===== src/rtl/mmc_control.sv =====
// mmc_control: multi-cycle sequencer for the 16-bit mini-MIPS datapath.
// It fetches through an ack handshake, decodes, executes, and writes back,
// sharing the single ALU between the PC+2 increment and the instruction.
// It halts on an illegal opcode or a fetch timeout and counts retired
// instructions.
// Optional feature macro: MMC_SINGLE_STEP_EN. When it is defined, the block
// gains a `step` input and a STEP state, so it retires one instruction per
// step pulse.
module mmc_control #(
  parameter int CNT_W         = 16,
  parameter int FETCH_TIMEOUT = 8
) (
  input  logic             clock,
  input  logic             reset_n,
  input  logic             run,
`ifdef MMC_SINGLE_STEP_EN
  input  logic             step,
`endif
  input  logic [3:0]       op,
  output logic             imem_req,
  input  logic             imem_ack,
  output logic             pc_write,
  output logic             ir_write,
  output logic             alu_src_a,
  output logic [1:0]       alu_src_b,
  output logic [3:0]       alu_ctl,
  output logic             reg_dst,
  output logic             reg_write,
  output logic             halted,
  output logic [1:0]       error,
  output logic [CNT_W-1:0] retired,
  output logic [2:0]       state
);

  // The wait counter only has to reach FETCH_TIMEOUT-1.
  localparam int WAIT_W = (FETCH_TIMEOUT > 1) ? $clog2(FETCH_TIMEOUT) : 1;
  localparam logic [WAIT_W-1:0] WAIT_LAST = WAIT_W'(FETCH_TIMEOUT - 1);

  typedef enum logic [2:0] {
    S_IDLE   = 3'd0,
    S_FETCH  = 3'd1,
    S_DECODE = 3'd2,
    S_EXEC   = 3'd3,
    S_WB     = 3'd4,
    S_HALT   = 3'd5,
    S_STEP   = 3'd6
  } state_t;

  state_t            state_q, state_d;
  logic [WAIT_W-1:0] wait_q, wait_d;
  logic [3:0]        op_q, op_d;
  logic [CNT_W-1:0]  retired_q, retired_d;
  logic [1:0]        error_q, error_d;

  // ALU operation for the opcode held in op_q.
  function automatic logic [3:0] alu_op(input logic [3:0] o);
    case (o)
      4'd0:    return 4'b0010;
      4'd1:    return 4'b0110;
      4'd2:    return 4'b0000;
      4'd3:    return 4'b0001;
      4'd4:    return 4'b1100;
      4'd5:    return 4'b1101;
      4'd6:    return 4'b0111;
      default: return 4'b0010;
    endcase
  endfunction

  // State register with the sequencer bookkeeping.
  always_ff @(posedge clock or negedge reset_n) begin
    if (!reset_n) begin
      state_q   <= S_IDLE;
      wait_q    <= '0;
      op_q      <= '0;
      retired_q <= '0;
      error_q   <= '0;
    end else begin
      // NOTE: non-blocking assignments let every register sample the
      // pre-edge values, regardless of the statement order.
      state_q   <= state_d;
      wait_q    <= wait_d;
      op_q      <= op_d;
      retired_q <= retired_d;
      error_q   <= error_d;
    end
  end

  // Next-state logic and strobe decode. The outputs come from the state,
  // so they all drop to 0 as soon as reset_n goes low.
  always_comb begin
    // NOTE: every signal gets a default first, so no path through the case
    // leaves one unassigned (which would infer a latch).
    state_d   = state_q;
    wait_d    = wait_q;
    op_d      = op_q;
    retired_d = retired_q;
    error_d   = error_q;
    imem_req  = 1'b0;
    pc_write  = 1'b0;
    ir_write  = 1'b0;
    alu_src_a = 1'b0;
    alu_src_b = 2'b00;
    alu_ctl   = 4'b0000;
    reg_dst   = 1'b0;
    reg_write = 1'b0;
    halted    = 1'b0;

    case (state_q)
      S_IDLE: begin
        if (run) state_d = S_FETCH;
      end

      S_FETCH: begin
        // The ALU computes PC + 2 while the fetch is outstanding.
        imem_req  = 1'b1;
        alu_src_b = 2'b01;
        alu_ctl   = 4'b0010;
        if (imem_ack) begin
          ir_write = 1'b1;
          pc_write = 1'b1;
          wait_d   = '0;
          state_d  = S_DECODE;
        end else if (wait_q == WAIT_LAST) begin
          error_d[1] = 1'b1;
          state_d    = S_HALT;
        end else begin
          wait_d = wait_q + WAIT_W'(1);
        end
      end

      S_DECODE: begin
        op_d = op;
        if (op[3]) begin
          error_d[0] = 1'b1;
          state_d    = S_HALT;
        end else begin
          state_d = S_EXEC;
        end
      end

      S_EXEC: begin
        alu_src_a = 1'b1;
        alu_src_b = (op_q == 4'd7) ? 2'b10 : 2'b00;
        alu_ctl   = alu_op(op_q);
        state_d   = S_WB;
      end

      S_WB: begin
        // The ALU selects are held from EXEC so the result stays stable
        // while the register file writes it.
        alu_src_a = 1'b1;
        alu_src_b = (op_q == 4'd7) ? 2'b10 : 2'b00;
        alu_ctl   = alu_op(op_q);
        reg_write = 1'b1;
        reg_dst   = (op_q != 4'd7);
        retired_d = retired_q + CNT_W'(1);
`ifdef MMC_SINGLE_STEP_EN
        state_d   = run ? S_STEP : S_IDLE;
`else
        state_d   = run ? S_FETCH : S_IDLE;
`endif
      end

      S_HALT: begin
        halted = 1'b1;
      end

`ifdef MMC_SINGLE_STEP_EN
      S_STEP: begin
        // Dropping run takes priority over a step pulse.
        if (!run)      state_d = S_IDLE;
        else if (step) state_d = S_FETCH;
      end
`endif

      default: state_d = S_IDLE;
    endcase
  end

  assign error   = error_q;
  assign retired = retired_q;
  assign state   = state_q;

endmodule


===== config.mk =====
export PLATFORM = ihp-sg13g2
export DESIGN_NAME = mmc_control
export DESIGN_NICKNAME = d
export VERILOG_FILES = /design/src/rtl/mmc_control.sv
export SDC_FILE = /design/constraint.sdc
export NUM_CORES = 1
export LEC_CHECK = 0
export ABC_AREA = 1
export BUFFER_PORTS_ARGS = -buffer_cell sg13g2_buf_2
export CORE_AREA = 20 20 91 94
export DETAILED_ROUTE_END_ITERATION = 10
export DIE_AREA = 0 0 111 114
export PLACE_DENSITY = 0.74
export SYNTH_ARGS = -nofsm -noshare
export SYNTH_HDL_FRONTEND = slang
export SYNTH_SLANG_ARGS = --single-unit

===== constraint.sdc =====
create_clock -name clock -period 3.75 [get_ports clock]
set_input_delay 0 -clock clock [delete_from_list [all_inputs] [get_ports clock]]
set_output_delay 0 -clock clock [all_outputs]
set_load 0.005 [all_outputs]

Word-level counts from Yosys, hierarchy flattened
Index checks and enable logic that the tools add are counted.
- register bits: 28
- input bits: 8
- output and inout bits: 34
- word-level logic and storage cells: 52
- add/sub/neg operators: 2
- equality and inequality tests: 17
- muxes and demuxes: 19
- bitwise gates (word level): 2
- reduce and logical (&&, ||, !) cells: 6
- operators with widths (kind ; number):
    $pmux W4 S6 ; 1
    $mux W3 ; 6
    $pmux W3 S6 ; 1
    $add A16 B1 Y16 const B ; 1
    $eq A4 B3 Y1 const B ; 4
    $eq A3 B3 Y1 const B ; 3
    $eq A4 B2 Y1 const B ; 2
    $mux W1 ; 8
    $pmux W4 S2 ; 1
    $eq A3 B2 Y1 const B ; 2
    $reduce_and A3 Y1 ; 2
    $eq A4 B1 Y1 const B ; 1
    $ne A2 B2 Y1 const B ; 2
    $ne A4 B3 Y1 const B ; 1
    $pmux W2 S2 ; 1
    $reduce_and A2 Y1 ; 2
    $add A3 B1 Y3 const B ; 1
    $eq A3 B1 Y1 const B ; 1
    $logic_not A3 Y1 ; 1
    $ne A3 B3 Y1 const B ; 1
    $mux W2 ; 1
    $not A1 Y1 ; 2
    $reduce_or A2 Y1 ; 1

Logic depth before layout (Yosys ltp)
Gate-level depths: netlist of the first run.
- depth after elaboration: 4
- mapped depth: 11
- gate-level depth less buffers: 11

Worst setup path before layout of the first run
Ideal clock, no wire load.
- kind: reg2reg
- from: register state_q[1] (netlist: state[1])
- to: register retired_q[12] (netlist: retired[12])
- library setup time: 0.123 ns
- arrival time: 1.276 ns
- data required time: 3.627 ns
- setup slack: 2.351 ns
- cell stages (with the launch flop): 12
- buffers on the path: 0
- period minus slack after synthesis: 1.399 ns
- path through: dfrbpq_1 -> inv_2 -> nand3_1 -> nor3_2 -> nand3_1 -> nor2b_2 -> nand3_1 -> nor2_2 -> nand2_2 -> nor2b_2 -> nand2_1 -> xnor2_1
- longest elaborated chain between the ends: 1
- ends and longest elaborated chain (element ; line ; RTL):
    start, declared ; 49 ; state_t state_q, state_d;
    start signal, assigned ; 80 ; state_q <= state_d;
    $eq A3 B3 Y1 ; 108 ; case (state_q)
    end signal, assigned ; 83 ; retired_q <= retired_d;
    end, declared ; 52 ; logic [CNT_W-1:0] retired_q, retired_d;
No other way between the ends.
A chain may end at the register's enable or synchronous reset.

Worst setup path after layout of the first run
Ends and elaborated chain as after synthesis.

==> results of run 1 <==
==> where the power goes <==
part           switching (mW)  internal, mW  total, mW
clock                  0.0569        0.0493      0.106
sequential             0.0491         0.519      0.568
combinational           0.134         0.113      0.247
total                   0.240         0.682      0.922
==> metal layers <==
metal / wire [um] / GRT usage
Metal5: 0 / 0
Metal4: 96 / 0
Metal3: 1807 / 0.07638
Metal2: 2645 / 0.1482
==> kinds of logic (layout without fill, tap and decap cells) <==
| family | count (synthesis) | in the layout | synth area share |
|---|---|---|---|
| AO/OA/AOI/OAI | 17 | 17 | 0.07104 |
| XOR/XNOR | 12 | 12 | 0.07180 |
| buffers and inverters | 29 | 79 | 0.06806 |
| flip-flops | 28 | 28 | 0.5655 |
| multiplexers | 1 | 1 | 0.007480 |
| AND/OR/NAND/NOR | 59 | 59 | 0.2162 |
==> worst paths after layout <==
check / from / endpoint / slack, ns / cells after the start
setup / recovery: state[1] / retired[12] / 2.15 / 11
hold / removal: reset_n / error[1] / 0.02 / 1
setup reg to reg: state[1] / retired[12] / 2.15 / 11
hold reg to reg: retired[15] / retired[15] / 0.28 / 1
max in group asynchronous: reset_n / retired[11] / 3.43 / 2
min in group clock: run / state[0] / 0.02 / 3
==> state kept, by name, summed over array words and instances, names as in the netlist <==
name / count
error: 2
state: 3
retired: 16
wait_q: 3
op_q: 4
==> worst max-delay path, cell delays in order, from the launching register on <==
cell	delay, ns
dfrbpq_1	0.22
inv_2	0.06
nand3_1	0.18
nor3_2	0.15
nand3_1	0.18
nor2b_2	0.11
nand3_1	0.17
nor2_2	0.11
nand2_2	0.08
nor2b_2	0.07
nand2_1	0.07
xnor2_1	0.10
==> repair_timing <==
| item | 4_1_cts | 5_1_grt |
|---|---|---|
| setup buffers | 0 | 0 |
| gates resized for setup | 0 | 0 |
| hold buffers | 3 | 0 |
| hold endpoints to repair | 3 | 0 |
==> final cells by class <==
class | instances | area, sq um
Sequential cell | 28 | 1372
Multi-Input combinational cell | 89 | 889.1
Timing Repair Buffer | 47 | 442.7
Clock buffer | 5 | 72.58
Fill cell | 256 | 1874
Inverter | 27 | 150.6
==> cell usage after synthesis, types with 3 or more instances <==
| cell type | instances |
|---|---|
| xnor2_1 | 10 |
| nand2_1 | 12 |
| nand3_1 | 7 |
| a21o_1 | 3 |
| nor3_1 | 14 |
| a21oi_1 | 8 |
| dfrbpq_1 | 28 |
| nor4_1 | 3 |
| o21ai_1 | 4 |
| nor2b_1 | 4 |
| nor2_1 | 10 |
| inv_1 | 25 |
==> cell usage in the layout, fill, tap and decap left out <==
cell type / synthesis / layout
buf_2: 0 / 41
dfrbpq_1: 28 / 28
inv_1: 25 / 25
nor3_1: 14 / 14
nand2_1: 12 / 12
nor2_1: 10 / 10
xnor2_1: 10 / 10
a21oi_1: 8 / 8
nand3_1: 7 / 7
buf_4: 0 / 5
nor2b_1: 4 / 4
o21ai_1: 4 / 4
a21o_1: 3 / 3
nor4_1: 3 / 3
dlygate4sd3_1: 0 / 3
buf_1: 2 / 3
inv_2: 2 / 2
nor2b_2: 2 / 2
xor2_1: 2 / 2
nand2b_1: 2 / 2
a22oi_1: 1 / 1
and3_1: 1 / 1
mux2_1: 1 / 1
nand4_1: 1 / 1
nor3_2: 1 / 1
nor2_2: 1 / 1
nand2_2: 1 / 1
a221oi_1: 1 / 1
==> through the flow <==
step	instance area, sq um	worst slack, ns	hold WS, ns	utilization
after global placement	2805	2.256	0.1763	0.5843
final	2927	2.147	0.01909	0.6096
after global routing	2927	1.971	0.01426	0.6096
after CTS	2927	2.129	0.009198	0.6096
after detailed placement	2805	2.150	0.1758	0.5843
after floorplan	2426	2.351	0.08612	-
==> impl_metrics.tcl, run 1 <==
set metrics [dict create \
    drive_gt1_frac 0.2704 \
    crit_required_ns 3.82 \
    place.gp.congestion 0.5194 \
    worst_pin_slew_ns 0.3311 \
    die_area_sq_mm 0.01265 \
    fmax_mhz 624.0 \
    synth.net_count 154 \
    finalPower_uw 921.8 \
    synth_top_area_share 0.5655 \
    tns_ns 0 \
    place_hpwl_um 3683 \
    grt_max_degree 9 \
    cts_tree "done" \
    pin_count 42 \
    antenna_found_initial 0 \
    vias 1124 \
    hold_viol 0 \
    overflow 0 \
    setup_viol 0 \
    drv_fanout 0 \
    synth_ff_type "dfrbpq_1" \
    core_area_sq_mm 0.004801 \
    synth_top_cell_by_area "dfrbpq_1" \
    synth_seq_area_share 0.5655 \
    instances_no_fill 196 \
    rows 18 \
    vias_per_cell 5.735 \
    syn-cell-area_sq_mm 0.002426 \
    worstSkewPairLatency_ns 0.19 \
    outcome "complete, no violations" \
    grt_pass1_vias 1132 \
    clock_sink_count 28 \
    die_x_um 111 \
    rsz0062_at_grt "false" \
    worst_setup_path_start_kind "flip-flop" \
    area_delta_synth_final_pct 20.64 \
    synth_area_per_cell_sq_um 16.62 \
    die_h_um 114 \
    synth_cells 146 \
    slew_headroom 0.8680 \
    finalCritPeriodShare 0.4274 \
    port_buffers 41 \
    finClkSkew_ns 0.002697 \
    drv_cap 0 \
    hold_path.class "primary input to asynchronous set/reset pin" \
    detail-route-antenna-nets 0 \
    firstDrtPassIters 4 \
    critPathMaxFanout 5 \
    cts_made_buffers 5 \
    fin_nets 206 \
    arrival_ns 1.68 \
    slew_viol_final 0 \
    nWellTaps 0 \
    cts_max_path_buffers 2 \
    dp.cells 188 \
    grt_pass1_wl_um 7171 \
    n_antenna_cell 0 \
    ys_top_cells_by_area "dfrbpq_1 (57%), xnor2_1 (6.0%), inv_1 (5.6%)" \
    root_buffer "buf_4" \
    period_minus_slack_ns 1.603 \
    ys_types 25 \
    htreeDepth 2 \
    irDropWorstVdd_uv 4089 \
    floorplan.initialDensity 0.5053 \
    drt-total-wl_um 4549 \
    crit_type "flip-flop to flip-flop" \
    drt_drc_violations_left 0 \
    cp-end-kind "flip-flop" \
    clk_pin_slew_ns 0.05 \
    p_leak_nw 132.0 \
    ys_ff_latch 28 \
    drtIter0Drc 75 \
    power.density_mw_per_mm2 315.0 \
    wl_per_cell_um 23.21 \
    grt.total_usage 0.05347 \
    synth_warnings 1 \
]
Note: power is estimated with default switching activity, not from simulation.
==> inputs of run 2 (changes only) <==
clock period = 1.65 ns   (was 3.75 ns; I/O delays follow)
==> run 2 against run 1 <==
Against the previous run: critical path depth unchanged; via count up 0.98%; maximum frequency up 6.5%; register-to-register slack worse by 2.0 ns; clock skew barely moved; sequential share of layout area fell by 0.83 points; final cell count grew 3.1%; wire length increased by 6.3%; cell area rose by 1.8%; largest power group unchanged.
==> impl_metrics.tcl, run 2 (synthesized netlist as in run 1, its figures left out) <==
set metrics [dict create \
    port_buffers 41 \
    fin_area_sq_mm 0.002979 \
    fin_ws_ns 0.1452 \
    period_minus_slack_ns 1.505 \
    drv_fanout 0 \
    ff2ff_setup_slack_ns 0.15 \
    die_h_um 114 \
    finalPower_mw 2.118 \
    drtIter0Drc 83 \
    tns_ns 0 \
    crit_type "flip-flop to flip-flop" \
    hold_viol 0 \
    root_buffer "buf_4" \
    timing.rr.end "retired[12]" \
    p_leak_nw 128.5 \
    power.density_mw_per_mm2 711.0 \
    place.gp.congestion 0.5198 \
    postCtsResizedCells 0 \
    pin_count 42 \
    cp-end-kind "flip-flop" \
    rows 18 \
    grt.total_usage 0.05686 \
    die_x_um 111 \
    antenna_found_initial 0 \
    hold_path.class "primary input to flip-flop" \
    whs_endpoint "op_q[3]" \
    fmax_mhz 664.5 \
    slew_viol_final 0 \
    clk_pin_slew_ns 0.05 \
    mostFrequentLayoutCell "buf_2" \
    grt_max_degree 9 \
    drive_gt1_frac 0.2624 \
    place_hpwl_um 3926 \
    worst_setup_path_start_kind "flip-flop" \
    cts_max_path_buffers 2 \
    worstHoldPathCells 3 \
    critPathMaxFanout 5 \
    cts_tree "done" \
    worst_pin_slew_ns 0.2311 \
    place_ws_ns 0.1184 \
    drv_cap 0 \
    irDropWorstVdd_uv 7624 \
    htreeDepth 2 \
    r2r_start "state[1]" \
    worstSkewPairLatency_ns 0.20 \
    vias 1135 \
    nWellTaps 0 \
    overflow 0 \
    detail-route-antenna-nets 0 \
    area_delta_synth_final_pct 22.81 \
    reg2reg_depth 11 \
    outcome "complete, no violations" \
    fin_nets 212 \
    die_area_sq_mm 0.01265 \
    drt-total-wl_um 4836 \
    vias_per_cell 5.619 \
    place_area_sq_mm 0.002834 \
    n_antenna_cell 0 \
    largest_register_ffs 16 \
    setup_viol 0 \
    drt_drc_violations_left 0 \
    grt_pass1_vias 1162 \
    finalCritPeriodShare 0.9120 \
    min-delay-start "op[3]" \
    final_cell_mix "buf_2 (41), dfrbpq_1 (28), inv_1 (25)" \
    arrival_ns 1.58 \
    clock_sink_count 28 \
    finClkSkew_ns 0.003025 \
    core_area_sq_mm 0.004801 \
    wl_per_cell_um 23.94 \
    firstDrtPassIters 4 \
    grt_pass1_wl_um 7660 \
    rsz0062_at_grt "false" \
    cts_made_buffers 5 \
    floorplan.initialDensity 0.5053 \
    crit_required_ns 1.72 \
    slew_headroom 0.9078 \
]
run 2: cell types whose count changed in the layout (fill, tap and decap cells not counted), sizes merged:
cell,before,now
buf,49,54
dlygate4sd3,3,4
run 2: cell type report:
class	count	area (sq um)
flip-flops and latches	28	1372
inverters	27	150.6
repair buffers	53	495.3
multi-input cells	89	889.1
clock buffers	5	72.58
fillers	261	1822
run 2: repair_timing:
action | CTS | global route
endpoints found under the setup margin | 0 | 1
setup buffers | 0 | 1
hold endpoints to repair | 5 | 0
hold buffers | 4 | 0
run 2: worst max-delay path, cell delays in order, from the launching register on:
cell and delay, ns:
dfrbpq_1 0.22, inv_2 0.06, nand3_1 0.10, nor3_2 0.13
nand3_1 0.19, nor2b_2 0.11, nand3_1 0.15, nor2_2 0.10
nand2_2 0.07, nor2b_2 0.07, nand2_1 0.07, xnor2_1 0.10
run 2: per-layer routing:
layer   track usage  wire, um  vias to the layer above
Metal3      0.07553      1851                       28
Metal5            0         0                        -
Metal1            -         -                      608
Metal4            0       102                        0
Metal2       0.1655      2882                      499
run 2: worst max path at each step:
stage / from / end / slack [ns] / depth (start not counted)
after floorplan: state[1] / retired[12] / 0.25 / 11
after global placement: state[1] / retired[12] / 0.24 / 11
after detailed placement: state[1] / retired[12] / 0.12 / 11
after CTS: state[1] / retired[12] / 0.1 / 11
after global routing: state[1] / retired[12] / 0.01 / 11
final: state[1] / retired[12] / 0.15 / 11
run 2: where the power goes:
group          switching, mW  internal, mW
clock network          0.139         0.112
logic                  0.313         0.267
registers              0.107          1.18
total                  0.560          1.56
run 2: through the flow:
| stage | utilization | hold slack, ns | std cells |
|---|---|---|---|
| floorplan | - | 0.08612 | 146 |
| global placement | 0.5903 | 0.1691 | 192 |
| detailed placement | 0.5903 | 0.1720 | 192 |
| CTS | 0.6190 | 0.002967 | 201 |
| global route | 0.6206 | 0.02330 | 202 |
| finish | 0.6206 | 0.01163 | 202 |
